File: config.mk
export PLATFORM = ihp-sg13g2
export DESIGN_NAME = clk_jitter_gen_flat
export DESIGN_NICKNAME = d
export VERILOG_FILES = /design/src/rtl/clk_jitter_gen_pkg.sv /design/src/rtl/clk_jitter_gen_if.sv /design/src/rtl/clk_jitter_lfsr.sv /design/src/rtl/clk_jitter_gen.sv /design/src/flat_wrapper.sv
export SDC_FILE = /design/constraint.sdc
export NUM_CORES = 1
export LEC_CHECK = 0
export BUFFER_PORTS_ARGS = -buffer_cell sg13g2_buf_4
export CAP_MARGIN = 20
export CORE_ASPECT_RATIO = 0.6
export CORE_MARGIN = 24
export CORE_UTILIZATION = 35
export CTS_CLUSTER_DIAMETER = 30
export DETAILED_ROUTE_END_ITERATION = 16
export GPL_TIMING_DRIVEN = 1
export PLACE_DENSITY = 0.57
export REMOVE_ABC_BUFFERS = 1
export SYNTH_ARGS = -nofsm -noshare
export SYNTH_HDL_FRONTEND = slang
export SYNTH_HIERARCHICAL = 1
export SYNTH_SLANG_ARGS = --single-unit
File: constraint.sdc
create_clock -name clk -period 3.8 [get_ports clk]
set_input_delay 0.19 -clock clk [delete_from_list [all_inputs] [get_ports clk]]
set_output_delay 0.19 -clock clk [all_outputs]
set_load 0.01 [all_outputs]
File: src/rtl/clk_jitter_gen_pkg.sv
// clk_jitter_gen_pkg: shared FSM states, LFSR constants and default widths for clk_jitter_gen
package clk_jitter_gen_pkg;
  localparam int DEF_CNT_W = 16;
  localparam int DEF_JIT_W = 4;
  localparam logic [15:0] LFSR_SEED = 16'hACE1;
  localparam logic [15:0] LFSR_TAPS = 16'hB400;
  typedef enum logic [1:0] {IDLE, HIGH, LOW} state_t;
  function automatic logic [15:0] lfsr_step(input logic [15:0] s);
    return {s[14:0], ^(s & LFSR_TAPS)};
  endfunction
endpackage

File: src/rtl/clk_jitter_gen_if.sv
// clk_jitter_gen_if: run/config inputs and generated-clock outputs of clk_jitter_gen
interface clk_jitter_gen_if import clk_jitter_gen_pkg::*; #(
  parameter int CNT_W = DEF_CNT_W,
  parameter int JIT_W = DEF_JIT_W
);
  logic             en;
  logic             load;
  logic [CNT_W-1:0] half_period;
  logic [JIT_W-1:0] jitter_max;
  logic             clk_out;
  logic             rise_pulse;
  logic [CNT_W:0]   period_out;
  logic             period_valid;
  logic             busy;
  modport master (
    output en, load, half_period, jitter_max,
    input  clk_out, rise_pulse, period_out, period_valid, busy
  );
  modport slave (
    input  en, load, half_period, jitter_max,
    output clk_out, rise_pulse, period_out, period_valid, busy
  );
endinterface

File: src/rtl/clk_jitter_lfsr.sv
// clk_jitter_lfsr: 16-bit Fibonacci LFSR giving a clamped jitter magnitude and sign
module clk_jitter_lfsr import clk_jitter_gen_pkg::*; #(
  parameter int JIT_W = DEF_JIT_W
) (
  input  logic             clk,
  input  logic             rst,
  input  logic             adv,
  input  logic [JIT_W-1:0] jitter_max,
  output logic [JIT_W-1:0] mag,
  output logic             sign
);
  logic [15:0] lfsr_q, lfsr_d;
  always_comb begin
    lfsr_d = adv ? lfsr_step(lfsr_q) : lfsr_q;
    mag = lfsr_q[JIT_W-1:0] < jitter_max ? lfsr_q[JIT_W-1:0] : jitter_max;
    sign = lfsr_q[15];
  end
  always_ff @(posedge clk) begin
    lfsr_q <= rst ? LFSR_SEED : lfsr_d;
  end
endmodule

File: src/rtl/clk_jitter_gen.sv
// clk_jitter_gen: programmable clock generator with optional per-half jitter (macro CLKGEN_JITTER_EN)
module clk_jitter_gen import clk_jitter_gen_pkg::*; #(
  parameter int CNT_W = DEF_CNT_W,
  parameter int JIT_W = DEF_JIT_W
) (
  input logic clk,
  input logic rst,
  clk_jitter_gen_if.slave bus
);
  localparam int LW = CNT_W + 1;
  state_t state_q, state_d;
  logic [LW-1:0] cnt_q, cnt_d, hi_q, hi_d, lo_q, lo_d, per_q, per_d, h, len;
  logic [CNT_W-1:0] pend_h_q, pend_h_d, act_h_q, act_h_d;
  logic [JIT_W-1:0] pend_j_q, pend_j_d, act_j_q, act_j_d, mag;
  logic sign, last, to_high, to_low;
  logic clk_out_q, clk_out_d, rise_q, rise_d, pv_q, pv_d;
  // act_*_d is the config a half computed this cycle must use, including a load landing on the rise
  always_comb begin
    last = cnt_q == LW'(1);
    to_high = bus.en && (state_q == IDLE || (state_q == LOW && last));
    to_low = state_q == HIGH && last;
    pend_h_d = bus.load ? bus.half_period : pend_h_q;
    pend_j_d = bus.load ? bus.jitter_max : pend_j_q;
    act_h_d = to_high ? pend_h_d : act_h_q;
    act_j_d = to_high ? pend_j_d : act_j_q;
    h = act_h_d == '0 ? LW'(1) : LW'(act_h_d);
    len = sign ? (h > LW'(mag) ? h - LW'(mag) : LW'(1)) : h + LW'(mag);
    state_d = to_high ? HIGH : to_low ? LOW : (state_q == LOW && last) ? IDLE : state_q;
    cnt_d = (to_high || to_low) ? len : state_q == IDLE ? cnt_q : cnt_q - LW'(1);
    hi_d = to_high ? len : hi_q;
    lo_d = to_low ? len : lo_q;
    clk_out_d = state_d == HIGH;
    rise_d = to_high;
    pv_d = to_high && state_q == LOW;
    per_d = pv_d ? hi_q + lo_q : per_q;
  end
`ifdef CLKGEN_JITTER_EN
  clk_jitter_lfsr #(.JIT_W(JIT_W)) u_lfsr (
    .clk(clk),
    .rst(rst),
    .adv(to_high || to_low),
    .jitter_max(act_j_d),
    .mag(mag),
    .sign(sign)
  );
`else
  logic unused_jit;
  assign mag = '0;
  assign sign = 1'b0;
  assign unused_jit = ^act_j_d;
`endif
  always_ff @(posedge clk) begin
    if (rst) begin
      state_q <= IDLE;
      cnt_q <= '0;
      hi_q <= '0;
      lo_q <= '0;
      per_q <= '0;
      pend_h_q <= CNT_W'(1);
      act_h_q <= CNT_W'(1);
      pend_j_q <= '0;
      act_j_q <= '0;
      clk_out_q <= 1'b0;
      rise_q <= 1'b0;
      pv_q <= 1'b0;
    end else begin
      state_q <= state_d;
      cnt_q <= cnt_d;
      hi_q <= hi_d;
      lo_q <= lo_d;
      per_q <= per_d;
      pend_h_q <= pend_h_d;
      act_h_q <= act_h_d;
      pend_j_q <= pend_j_d;
      act_j_q <= act_j_d;
      clk_out_q <= clk_out_d;
      rise_q <= rise_d;
      pv_q <= pv_d;
    end
  end
  assign bus.clk_out = clk_out_q;
  assign bus.rise_pulse = rise_q;
  assign bus.period_out = per_q;
  assign bus.period_valid = pv_q;
  assign bus.busy = state_q != IDLE;
endmodule

File: src/flat_wrapper.sv
// flat-port wrapper written by rule: the top's interface ports become plain ports
module clk_jitter_gen_flat import clk_jitter_gen_pkg::*;
#(
  parameter int CNT_W = DEF_CNT_W,
  parameter int JIT_W = DEF_JIT_W
)
  (clk, rst, bus_en, bus_load, bus_half_period, bus_jitter_max, bus_clk_out, bus_rise_pulse, bus_period_out, bus_period_valid, bus_busy);
  clk_jitter_gen_if #(.CNT_W(CNT_W), .JIT_W(JIT_W)) bus_i ();
  input logic clk;
  input logic rst;
  input wire logic [$bits(bus_i.en)-1:0] bus_en;
  input wire logic [$bits(bus_i.load)-1:0] bus_load;
  input wire logic [$bits(bus_i.half_period)-1:0] bus_half_period;
  input wire logic [$bits(bus_i.jitter_max)-1:0] bus_jitter_max;
  output wire logic [$bits(bus_i.clk_out)-1:0] bus_clk_out;
  output wire logic [$bits(bus_i.rise_pulse)-1:0] bus_rise_pulse;
  output wire logic [$bits(bus_i.period_out)-1:0] bus_period_out;
  output wire logic [$bits(bus_i.period_valid)-1:0] bus_period_valid;
  output wire logic [$bits(bus_i.busy)-1:0] bus_busy;
  assign bus_i.en = bus_en;
  assign bus_i.load = bus_load;
  assign bus_i.half_period = bus_half_period;
  assign bus_i.jitter_max = bus_jitter_max;
  assign bus_clk_out = bus_i.clk_out;
  assign bus_rise_pulse = bus_i.rise_pulse;
  assign bus_period_out = bus_i.period_out;
  assign bus_period_valid = bus_i.period_valid;
  assign bus_busy = bus_i.busy;
  clk_jitter_gen #(.CNT_W(CNT_W), .JIT_W(JIT_W)) u_core (.clk(clk), .rst(rst), .bus(bus_i));
endmodule
==> results of run 1 <==
==> cell usage in the layout (no fill, tap or decap), types with 26 or more instances in the layout <==
cell type  Yosys  final
nor2_1        75     75
xnor2_1       26     26
tiehi          1    103
dfrbpq_1     103    103
nand2_1       51     51
buf_4          2     40
buf_1         32     37
a21oi_1       41     41
o21ai_1       67     67
and2_1        41     41
==> power breakdown <==
group          internal (mW)  switching, mW
sequential              1.55         0.0350
combinational         0.0990          0.140
clock                  0.637          0.332
total                   2.28          0.507
==> tightest hold or removal path: stages <==
cell	delay, ns
buf_4	0.06
a21oi_1	0.07
nor2_1	0.04
==> cells in the mapped netlist (11+ instances only) <==
| cell | number |
|---|---|
| a21oi_1 | 41 |
| nand2_1 | 51 |
| and2_1 | 41 |
| buf_1 | 32 |
| mux2_1 | 18 |
| nor3_1 | 11 |
| inv_1 | 16 |
| dfrbpq_1 | 103 |
| o21ai_1 | 67 |
| or2_1 | 22 |
| nor2_1 | 75 |
| xnor2_1 | 26 |
| nor2b_1 | 11 |
==> layout make-up <==
type / instances / area share (%)
clock buffers: 17 / 6.38
clock inverters: 9 / 0.417
multi-input cells: 430 / 35.7
inverters: 16 / 0.742
repair buffers: 78 / 7.37
flip-flops and latches: 103 / 43.0
tie cells: 103 / 6.37
==> per-stage QoR <==
stage | cell area [sq um] | hold WS [ns] | cells | power (mW) | worst slack, ns
6_report | 11700 | 0.109 | 756 | 2.79 | 1.44
3_5_place_dp | 10900 | 0.291 | 729 | 1.83 | 1.43
5_1_grt | 11700 | 0.0937 | 756 | 2.89 | 1.15
3_3_place_gp | 10900 | 0.288 | 729 | 1.83 | 1.51
2_1_floorplan | 10100 | 0.243 | 652 | 1.75 | 1.78
4_1_cts | 11700 | 0.0201 | 755 | 2.81 | 1.40
==> sequential cells by signal, indices dropped and copies added (netlist names), 2 cells and up <==
signal / cells
u_core/bus.period_out: 17
u_core/cnt_q: 17
u_core/act_h_q: 16
u_core/hi_q: 16
u_core/lo_q: 16
u_core/pend_h_q: 16
u_core/state_q: 2
==> worst paths after layout <==
check / endpoint / cells after the start / startpoint
max: u_core/hi_q[0]$_SDFFE_PP0P_ / 11 / u_core/cnt_q[2]$_SDFFE_PP0P_
min: u_core/state_q[0]$_SDFF_PP0_ / 3 / bus_en
max reg2reg: u_core/hi_q[0]$_SDFFE_PP0P_ / 11 / u_core/cnt_q[2]$_SDFFE_PP0P_
min reg2reg: u_core/bus.period_out[1]$_SDFFE_PP0P_ / 2 / u_core/bus.period_out[1]$_SDFFE_PP0P_
==> logic make-up (layout without fill, tap and decap cells) <==
group,Yosys count,after routing
AND/OR/NAND/NOR,252,252
AO/OA/AOI/OAI,126,126
flip-flops,103,103
buffers and inverters,54,120
XOR/XNOR,34,34
multiplexers,18,18
other,1,103
==> layer usage <==
layer	global-route usage, %	part of all wire (%)
Metal3	9.99	50
Metal5	0	0.080
Metal2	12.7	50
Metal4	0	0.79
==> repair_timing <==
action	CTS	global route
setup buffers	0	0
hold buffers	0	1
endpoints found under the setup margin	0	0
endpoints found under the hold margin	0	2
==> flow_metrics.tcl, run 1 <==
set metrics [dict create \
    track_usage_pct 5.60 \
    critPathCaptureType "register" \
    postLayoutCoreUtil_pct 44.0 \
    max_freq_ghz 0.424 \
    wl_metal4_microns 147 \
    status "complete, but fails checks" \
    ir_worst_vdd_mv 2.03 \
    dr_wl_metal3_microns 9240 \
    crit_arrival_ns 2.53 \
    dp_hpwl_microns 14700 \
    min_period_ns 2.36 \
    clk_path_buf_depth 2 \
    hold_viol_final 0 \
    io_pins 45 \
    synth_top_area_share_pct 52.4 \
    die_h_microns 177 \
    clk_latency_ns 0.30 \
    io_buffer_count 40 \
    drc_errors 0 \
    syn_inst 588 \
    grt_pass1_wl_microns 29800 \
    cts.sinks 103 \
    drv_fanout 1 \
    finalMaxSlewViolations 0 \
    gp_congestion 0.487 \
    cp_max_fo 8 \
    synth_cell_types 32 \
    num_vias 4182 \
    cts_root_buffer "buf_8" \
    yosysSeqAreaShare_pct 52.4 \
    layout-drive-gt1-share_pct 8.20 \
    max-cap-violations 0 \
    synth_comb_area_leader "simple AND/OR/NAND/NOR gates" \
    critical_path.top_delay_family "simple AND/OR/NAND/NOR gates" \
    n_antenna_cell 0 \
    numCtsBuffers 17 \
    drtPass1Iterations 4 \
    die_w_microns 262 \
    avgRoutedWirePerCell_microns 24.7 \
    worst_slew_pin_slew_ns 0.489 \
    relSlewSlack_pct 80.5 \
    n_tap_cell 0 \
    cpMaxStageDelayCell "o21ai_1" \
    start_util_pct 36.1 \
    synthMuxAreaShare_pct 3.39 \
    coreArea_sq_um 26700 \
    critPathBufInv 2 \
    drtAntennaViolNets 0 \
    worst_path_largest_cell_delay_ns 0.27 \
    crit_required_ns 3.97 \
    path_class "reg -> reg" \
    num-nets-final 773 \
    num-fill-cells 1628 \
    synth_area_sq_um 9630 \
    yosys_warnings 4 \
    seq_area_sq_um 5050 \
    fin_setup_tns_ns 0 \
    antenna_found_initial 0 \
    grt_max_degree 17 \
    fin_skew_ns 0.00996 \
    p_leak_nw 991 \
    placementRows 33 \
    synth_area_leaders "dfrbpq_1 52%, o21ai_1 6.3%, nor2_1 5.7%" \
    clkTransAtPathRegs_ns 0.03 \
    yosysTopAreaCell "dfrbpq_1" \
    grt.overflow.total 0 \
    multi_input_area_sq_um 4190 \
    synth_xor_area_share_pct 5.12 \
    ys.flop_type "dfrbpq_1" \
    ff2ff_setup_slack_ns 1.44 \
    viasPerCell 5.53 \
    post_cts_resized 0 \
    min_period_over_period_pct 62.1 \
    cp_cell_sequence "nor4_2 > nand4_1 > o21ai_1 > nand2_2 > buf_1 > buf_1 > or2_1 > o21ai_1 > nand4_1 > or4_1 > a21oi_1" \
    htree_levels 4 \
    hp-class "in -> reg" \
    synth_area_per_cell_sq_um 16.4 \
    startpoint_type "register" \
    dr.first_iter.drc_count 162 \
    drt-total-wl_microns 18700 \
    p_per_area_nw_per_um2 238 \
    setup_viol 0 \
    metal2Wirelength_microns 9260 \
    synthSimpleGateAreaFrac_pct 22.4 \
    synth-compound-area-share_pct 12.6 \
    syn2layout_area_growth_pct 21.9 \
    ys_seq_elements 103 \
    cts_tree "built" \
    dieArea_sq_um 46300 \
    grt_setup_unrepaired "false" \
    violations "fanout limit" \
    grt_pass1_vias 4533 \
]
(Power assumes the default switching activity.)
==> run 2: changes to the inputs <==
--- a/config.mk
+++ b/config.mk
@@ -5,6 +5,7 @@
 export SDC_FILE = /design/constraint.sdc
 export NUM_CORES = 1
 export LEC_CHECK = 0
+export ABC_AREA = 1
 export BUFFER_PORTS_ARGS = -buffer_cell sg13g2_buf_4
 export CAP_MARGIN = 20
 export CORE_ASPECT_RATIO = 0.6
@@ -13,7 +14,7 @@
 export CTS_CLUSTER_DIAMETER = 30
 export DETAILED_ROUTE_END_ITERATION = 16
 export GPL_TIMING_DRIVEN = 1
-export PLACE_DENSITY = 0.57
+export PLACE_DENSITY = 0.59
 export REMOVE_ABC_BUFFERS = 1
 export SYNTH_ARGS = -nofsm -noshare
 export SYNTH_HDL_FRONTEND = slang
==> constraint.sdc (replaced) <==
create_clock -name clk -period 2.15 [get_ports clk]
set_input_delay 0.1075 -clock clk [delete_from_list [all_inputs] [get_ports clk]]
set_output_delay 0.1075 -clock clk [all_outputs]
set_load 0.01 [all_outputs]
==> run 2 against run 1 <==
Compared with the run above:
- the run still ends with fanout limit unresolved
- highest routed layer unchanged
- power is 76% higher
- final cell count grew 6.9%
- cell area grew 1.2%
- first-iteration DRC count is 14% lower
- combinational power grew 85%
- synthesized area decreased by 0.24%
- hold slack got worse by 0.068 ns
- global-route usage hardly changed
==> flow_metrics.tcl, run 2 <==
set metrics [dict create \
    status "complete, but fails checks" \
    violations "fanout limit" \
    worst_slew_pin_slew_ns 0.380 \
    ys_seq_elements 103 \
    drtPass1Iterations 4 \
    fin_skew_ns 0.0110 \
    min_period_over_period_pct 92.9 \
    dr.first_iter.drc_count 139 \
    numCtsBuffers 17 \
    ys.flop_type "dfrbpq_1" \
    max_freq_ghz 0.501 \
    crit_arrival_ns 2.17 \
    hold_viol_final 0 \
    critPathCaptureType "register" \
    cts.sinks 103 \
    synth_top_area_share_pct 52.5 \
    n_tap_cell 0 \
    relSlewSlack_pct 84.8 \
    synth_cell_types 36 \
    fin_setup_tns_ns 0 \
    postLayoutCoreUtil_pct 44.6 \
    io_buffer_count 40 \
    n_antenna_cell 0 \
    dieArea_sq_um 46200 \
    crit_top_cell "nand2_2" \
    worst_path_largest_cell_delay_ns 0.21 \
    coreArea_sq_um 26600 \
    antenna_found_initial 0 \
    drc_errors 0 \
    clkTransAtPathRegs_ns 0.03 \
    io_pins 45 \
    synth_area_sq_um 9610 \
    cts_root_buffer "buf_8" \
    cp_cell_sequence "inv_4 > nand4_1 > nor3_2 > nand3_1 > nand2_2 > nand2_2 > nor2_2 > buf_8 > inv_16 > buf_1 > a21oi_2 > nand2_1 > nor4_2 > nand2_2 > nand2_2 > nand2_2 > a21oi_2" \
    cpMaxStageDelayCell "dfrbpq_1" \
    yosysTopAreaCell "dfrbpq_1" \
    yosys-top-cells-count "103 x dfrbpq_1, 80 x nand2_1, 77 x nor2_1, 67 x inv_1" \
    synth_area_per_cell_sq_um 15.5 \
    start_util_pct 36.1 \
    grt_pass1_wl_microns 30100 \
    setup_viol 0 \
    htree_levels 4 \
    hp-class "in -> reg" \
    track_usage_pct 5.63 \
    die_h_microns 176 \
    gp_congestion 0.484 \
    crit_required_ns 2.32 \
    num-nets-final 825 \
    seq_area_sq_um 5050 \
    drv_fanout 1 \
    num_vias 4268 \
    clk_latency_ns 0.30 \
    cp_max_fo 8 \
    die_w_microns 262 \
    critical_path.top_delay_family "simple AND/OR/NAND/NOR gates" \
    multi_input_area_sq_um 3820 \
    p_total_mw 4.93 \
    ir_worst_vdd_mv 14.2 \
    grt_max_degree 17 \
    yosysSeqAreaShare_pct 52.5 \
    finalMaxSlewViolations 0 \
    viasPerCell 5.28 \
    dp_hpwl_microns 15100 \
    p_per_area_nw_per_um2 415 \
    startpoint_type "register" \
    cts_tree "built" \
    avgRoutedWirePerCell_microns 23.1 \
    drtAntennaViolNets 0 \
    max-cap-violations 0 \
    min_period_ns 2.00 \
    layout-drive-gt1-share_pct 12.3 \
    grt_pass1_vias 4650 \
    critPathBufInv 4 \
    grt_setup_unrepaired "false" \
    clk_path_buf_depth 2 \
    syn_inst 618 \
    yosys.cell_count.top_type "dfrbpq_1" \
    placementRows 33 \
    num-fill-cells 1625 \
    syn2layout_area_growth_pct 23.6 \
    yosys_warnings 4 \
    path_class "reg -> reg" \
    p_leak_nw 984 \
    synth_area_leaders "dfrbpq_1 53%, nand2_1 6.0%, nor2_1 5.8%" \
    grt.overflow.total 0 \
    drt-total-wl_microns 18600 \
    layout_common_cells "103 x dfrbpq_1, 103 x tiehi, 80 x nand2_1" \
]
[run 2: cell types whose count changed in the layout (fill, tap and decap cells not counted), sizes merged, moves of 7 or more]
cell / before / now
inv: 25 / 86
and2: 41 / 3
nand2: 52 / 89
nand2b: 5 / 29
or2: 22 / 2
a21oi: 41 / 60
o21ai: 67 / 49
mux2: 18 / 1
a22oi: 5 / 17
xnor2: 26 / 16
buf: 94 / 101
nand3: 9 / 16
[run 2: logic make-up (layout without fill, tap and decap cells)]
logic type	count (synthesis)	after routing	share of synthesized area, %
other	1	103	0.0755
DFF	103	103	52.5
buffers and inverters	101	189	7.72
muxes	1	1	0.189
AOI/OAI and AO/OA	134	134	14.0
and+or+nand+nor	255	255	22.0
xor gates and xnor gates	23	23	3.47
[run 2: timing repair]
item	4_1_cts	5_1_grt
hold buffers	2	0
resized for setup	0	1
setup buffers	0	0
endpoints found under the hold margin	4	0
endpoints found under the setup margin	0	4
[run 2: layout make-up]
type / instances / area share, %
repair buffers: 86 / 8.23
clock inverters: 9 / 0.412
clock buffers: 17 / 6.31
multi-input cells: 413 / 32.2
inverters: 77 / 4.09
flip-flops and latches: 103 / 42.5
tie cells: 103 / 6.29
[run 2: per-layer routing]
layer	share of wire [%]	routed length [microns]	track usage, %
Metal4	1.1	209	0
Metal2	50	9260	12.6
Metal3	49	9170	10.2
Metal5	0.027	5	0
[run 2: stage by stage]
stage / setup WS, ns / hold WS (ns) / instance area, sq um / instances
6_report: 0.152 / 0.0411 / 11900 / 808
3_5_place_dp: 0.152 / 0.284 / 11000 / 780
4_1_cts: 0.153 / 0.0117 / 11900 / 808
3_3_place_gp: 0.243 / 0.279 / 11000 / 780
2_1_floorplan: 0.0364 / 0.157 / 10100 / 696
5_1_grt: 0.00178 / 0.0251 / 11900 / 808
[run 2: path summary, 6_finish.rpt]
path,cells after the start,end,startpoint,slack [ns]
setup / recovery,17,u_core/hi_q[0]$_SDFFE_PP0P_,u_core/cnt_q[6]$_SDFFE_PP0P_,0.15
hold / removal,3,u_core/pend_h_q[2]$_SDFF_PP0_,bus_half_period[2],0.04
setup reg to reg,17,u_core/hi_q[0]$_SDFFE_PP0P_,u_core/cnt_q[6]$_SDFFE_PP0P_,0.15
hold reg to reg,2,u_core/bus.period_out[0]$_SDFFE_PP0P_,u_core/bus.period_out[0]$_SDFFE_PP0P_,0.29
[run 2: worst register-to-register path, stage delays in order, from the launching register on]
cell and delay (ns):
dfrbpq_1 0.21, inv_4 0.04, nand4_1 0.21, nor3_2 0.11
nand3_1 0.15, nand2_2 0.07, nand2_2 0.05, nor2_2 0.06
buf_8 0.11, inv_16 0.04, buf_1 0.13, a21oi_2 0.11
nand2_1 0.07, nor4_2 0.21, nand2_2 0.09, nand2_2 0.08
nand2_2 0.07, a21oi_2 0.06
[run 2: power by group]
| part | internal, mW | switching, mW |
|---|---|---|
| sequential | 2.72 | 0.0517 |
| clock | 1.13 | 0.583 |
| combinational | 0.170 | 0.272 |
| total | 4.02 | 0.906 |
==> run 3: changes to the inputs <==
--- a/config.mk
+++ b/config.mk
@@ -9,12 +9,12 @@
 export BUFFER_PORTS_ARGS = -buffer_cell sg13g2_buf_4
 export CAP_MARGIN = 20
 export CORE_ASPECT_RATIO = 0.6
-export CORE_MARGIN = 24
 export CORE_UTILIZATION = 35
 export CTS_CLUSTER_DIAMETER = 30
 export DETAILED_ROUTE_END_ITERATION = 16
 export GPL_TIMING_DRIVEN = 1
 export PLACE_DENSITY = 0.59
+export RECOVER_POWER = 25
 export REMOVE_ABC_BUFFERS = 1
 export SYNTH_ARGS = -nofsm -noshare
 export SYNTH_HDL_FRONTEND = slang
==> run 3 against run 2 <==
Compared with the run above:
- the run still ends with fanout limit unresolved
- global-route usage up 0.80 points
- critical path depth down 1
- hold slack better by 0.0033 ns
- clock-buffer cell count unchanged
- routed wire length up 0.55%
- final cell count unchanged
- worst setup slack better by 0.029 ns
- first-iteration DRC count up 50%
- utilization down 0.24 points
- sequential power about the same
- largest power group unchanged
==> flow_metrics.tcl, run 3 (synthesized netlist as in run 2, its figures left out) <==
set metrics [dict create \
    drt-total-wl_microns 18700 \
    drv_fanout 1 \
    clk_latency_ns 0.30 \
    io_pins 45 \
    start_util_pct 36.1 \
    min_period_over_period_pct 91.6 \
    io_buffer_count 40 \
    worst_path_largest_cell_delay_ns 0.22 \
    cp_max_fo 8 \
    crit_arrival_ns 2.14 \
    critical_path.top_delay_family "simple AND/OR/NAND/NOR gates" \
    p_leak_nw 977 \
    htree_levels 4 \
    r2r_start "u_core/cnt_q[0]$_SDFFE_PP0P_" \
    p_per_area_nw_per_um2 417 \
    grt_pass1_vias 4696 \
    dieArea_sq_um 40700 \
    cts_tree "built" \
    worst_slew_pin_slew_ns 0.414 \
    final_cells 808 \
    critPathCaptureType "register" \
    gp_congestion 0.465 \
    coreArea_sq_um 26600 \
    grt.overflow.total 0 \
    viasPerCell 5.32 \
    dp_hpwl_microns 15000 \
    grt_max_degree 17 \
    antenna_found_initial 0 \
    grt_pass1_wl_microns 30000 \
    min_period_ns 1.97 \
    max-cap-violations 0 \
    cts.sinks 103 \
    layout-drive-gt1-share_pct 9.41 \
    clkTransAtPathRegs_ns 0.03 \
    min_from "bus_half_period[1]" \
    finalWorstSetupSlack_ns 0.181 \
    layout_common_cells "103 x dfrbpq_1, 103 x tiehi, 80 x nand2_1" \
    place_ws_ns 0.202 \
    ir_worst_vdd_mv 5.89 \
    num-fill-cells 1647 \
    grt_setup_unrepaired "false" \
    numCtsBuffers 17 \
    hold_buffers 0 \
    fin_skew_ns 0.00497 \
    track_usage_pct 6.43 \
    avgRoutedWirePerCell_microns 23.2 \
    drtAntennaViolNets 0 \
    post_cts_resized 0 \
    dp.cells 782 \
    num_vias 4302 \
    die_w_microns 249 \
    n_antenna_cell 0 \
    cts_root_buffer "buf_8" \
    place_area_sq_um 11000 \
    finalMaxSlewViolations 0 \
    startpoint_type "register" \
    cpMaxStageDelayCell "dfrbpq_1" \
    cp_cell_sequence "inv_1 > nor4_1 > nand3_1 > nand2_2 > nand2_2 > nor2_2 > buf_8 > inv_16 > buf_4 > a21oi_2 > nand4_1 > nor4_2 > nand2_2 > nand2_2 > nand2_2 > a21oi_2" \
    drtPass1Iterations 4 \
    placementRows 33 \
    violations "fanout limit" \
    max_freq_ghz 0.508 \
    setup_viol 0 \
    dr.first_iter.drc_count 208 \
    syn2layout_area_growth_pct 22.9 \
    n_tap_cell 0 \
    status "complete, but fails checks" \
    hp-class "in -> reg" \
    critPathBufInv 4 \
    postLayoutCoreUtil_pct 44.3 \
    num-nets-final 825 \
    hold_viol_final 0 \
    postCtsSetupBuffers 0 \
    crit_top_cell "nand2_2" \
    die_h_microns 163 \
    crit_required_ns 2.32 \
    clk_path_buf_depth 2 \
    drc_errors 0 \
    critPathLaunch "u_core/cnt_q[0]$_SDFFE_PP0P_" \
    fin_setup_tns_ns 0 \
    path_class "reg -> reg" \
    final_area_sq_um 11800 \
    relSlewSlack_pct 83.5 \
]
## run 3: cell count changes in the layout (fill, tap and decap cells not counted)
cell / before / now
buf_1: 38 / 44
buf_4: 41 / 20
buf_8: 3 / 2
dlygate4sd2_1: 0 / 18
dlygate4sd3_1: 2 / 0
nor3_1: 8 / 9
nor3_2: 2 / 1
## run 3: area by class of cell
cell class	count	area (sq um)	share of cell area [%]
tie	103	748	6.33
sequential	103	5050	42.7
multi-input combinational	413	3810	32.3
timing repair buffer	86	922	7.80
inverter	77	486	4.12
clock buffer	17	749	6.34
clock inverter	9	49.0	0.415
## run 3: worst reg2reg max path: stages (launching register included)
cell and delay (ns):
dfrbpq_1 0.22, inv_1 0.11, nor4_1 0.19, nand3_1 0.17
nand2_2 0.07, nand2_2 0.05, nor2_2 0.06, buf_8 0.11
inv_16 0.04, buf_4 0.09, a21oi_2 0.11, nand4_1 0.21
nor4_2 0.16, nand2_2 0.07, nand2_2 0.06, nand2_2 0.05
a21oi_2 0.06
## run 3: worst paths after layout
| path | end | depth (start not counted) | slack, ns |
|---|---|---|---|
| worst max-delay path | u_core/hi_q[0]$_SDFFE_PP0P_ | 16 | 0.18 |
| worst min-delay path | u_core/pend_h_q[1]$_SDFF_PP0_ | 3 | 0.04 |
| worst max register to register | u_core/hi_q[0]$_SDFFE_PP0P_ | 16 | 0.18 |
| worst min register to register | u_core/bus.period_out[3]$_SDFFE_PP0P_ | 2 | 0.28 |
## run 3: power breakdown
| group | switching, mW | total [mW] | internal (mW) |
|---|---|---|---|
| registers | 0.0513 | 2.78 | 2.72 |
| logic | 0.274 | 0.441 | 0.167 |
| clock network | 0.579 | 1.71 | 1.13 |
| total | 0.905 | 4.92 | 4.02 |
## run 3: metal layers
layer | track usage (%) | vias up | routed length, microns
Metal3 | 11.8 | 62 | 9230
Metal2 | 14.1 | 1873 | 9270
Metal4 | 0 | 2 | 232
Metal5 | 0 | - | 5
Metal1 | - | 2365 | -
## run 3: metrics by stage
step,hold WS [ns],power [mW]
6_report,0.0443,4.92
3_5_place_dp,0.285,3.23
5_1_grt,0.0345,5.10
4_1_cts,0.0240,4.97
2_1_floorplan,0.157,3.07
3_3_place_gp,0.280,3.22
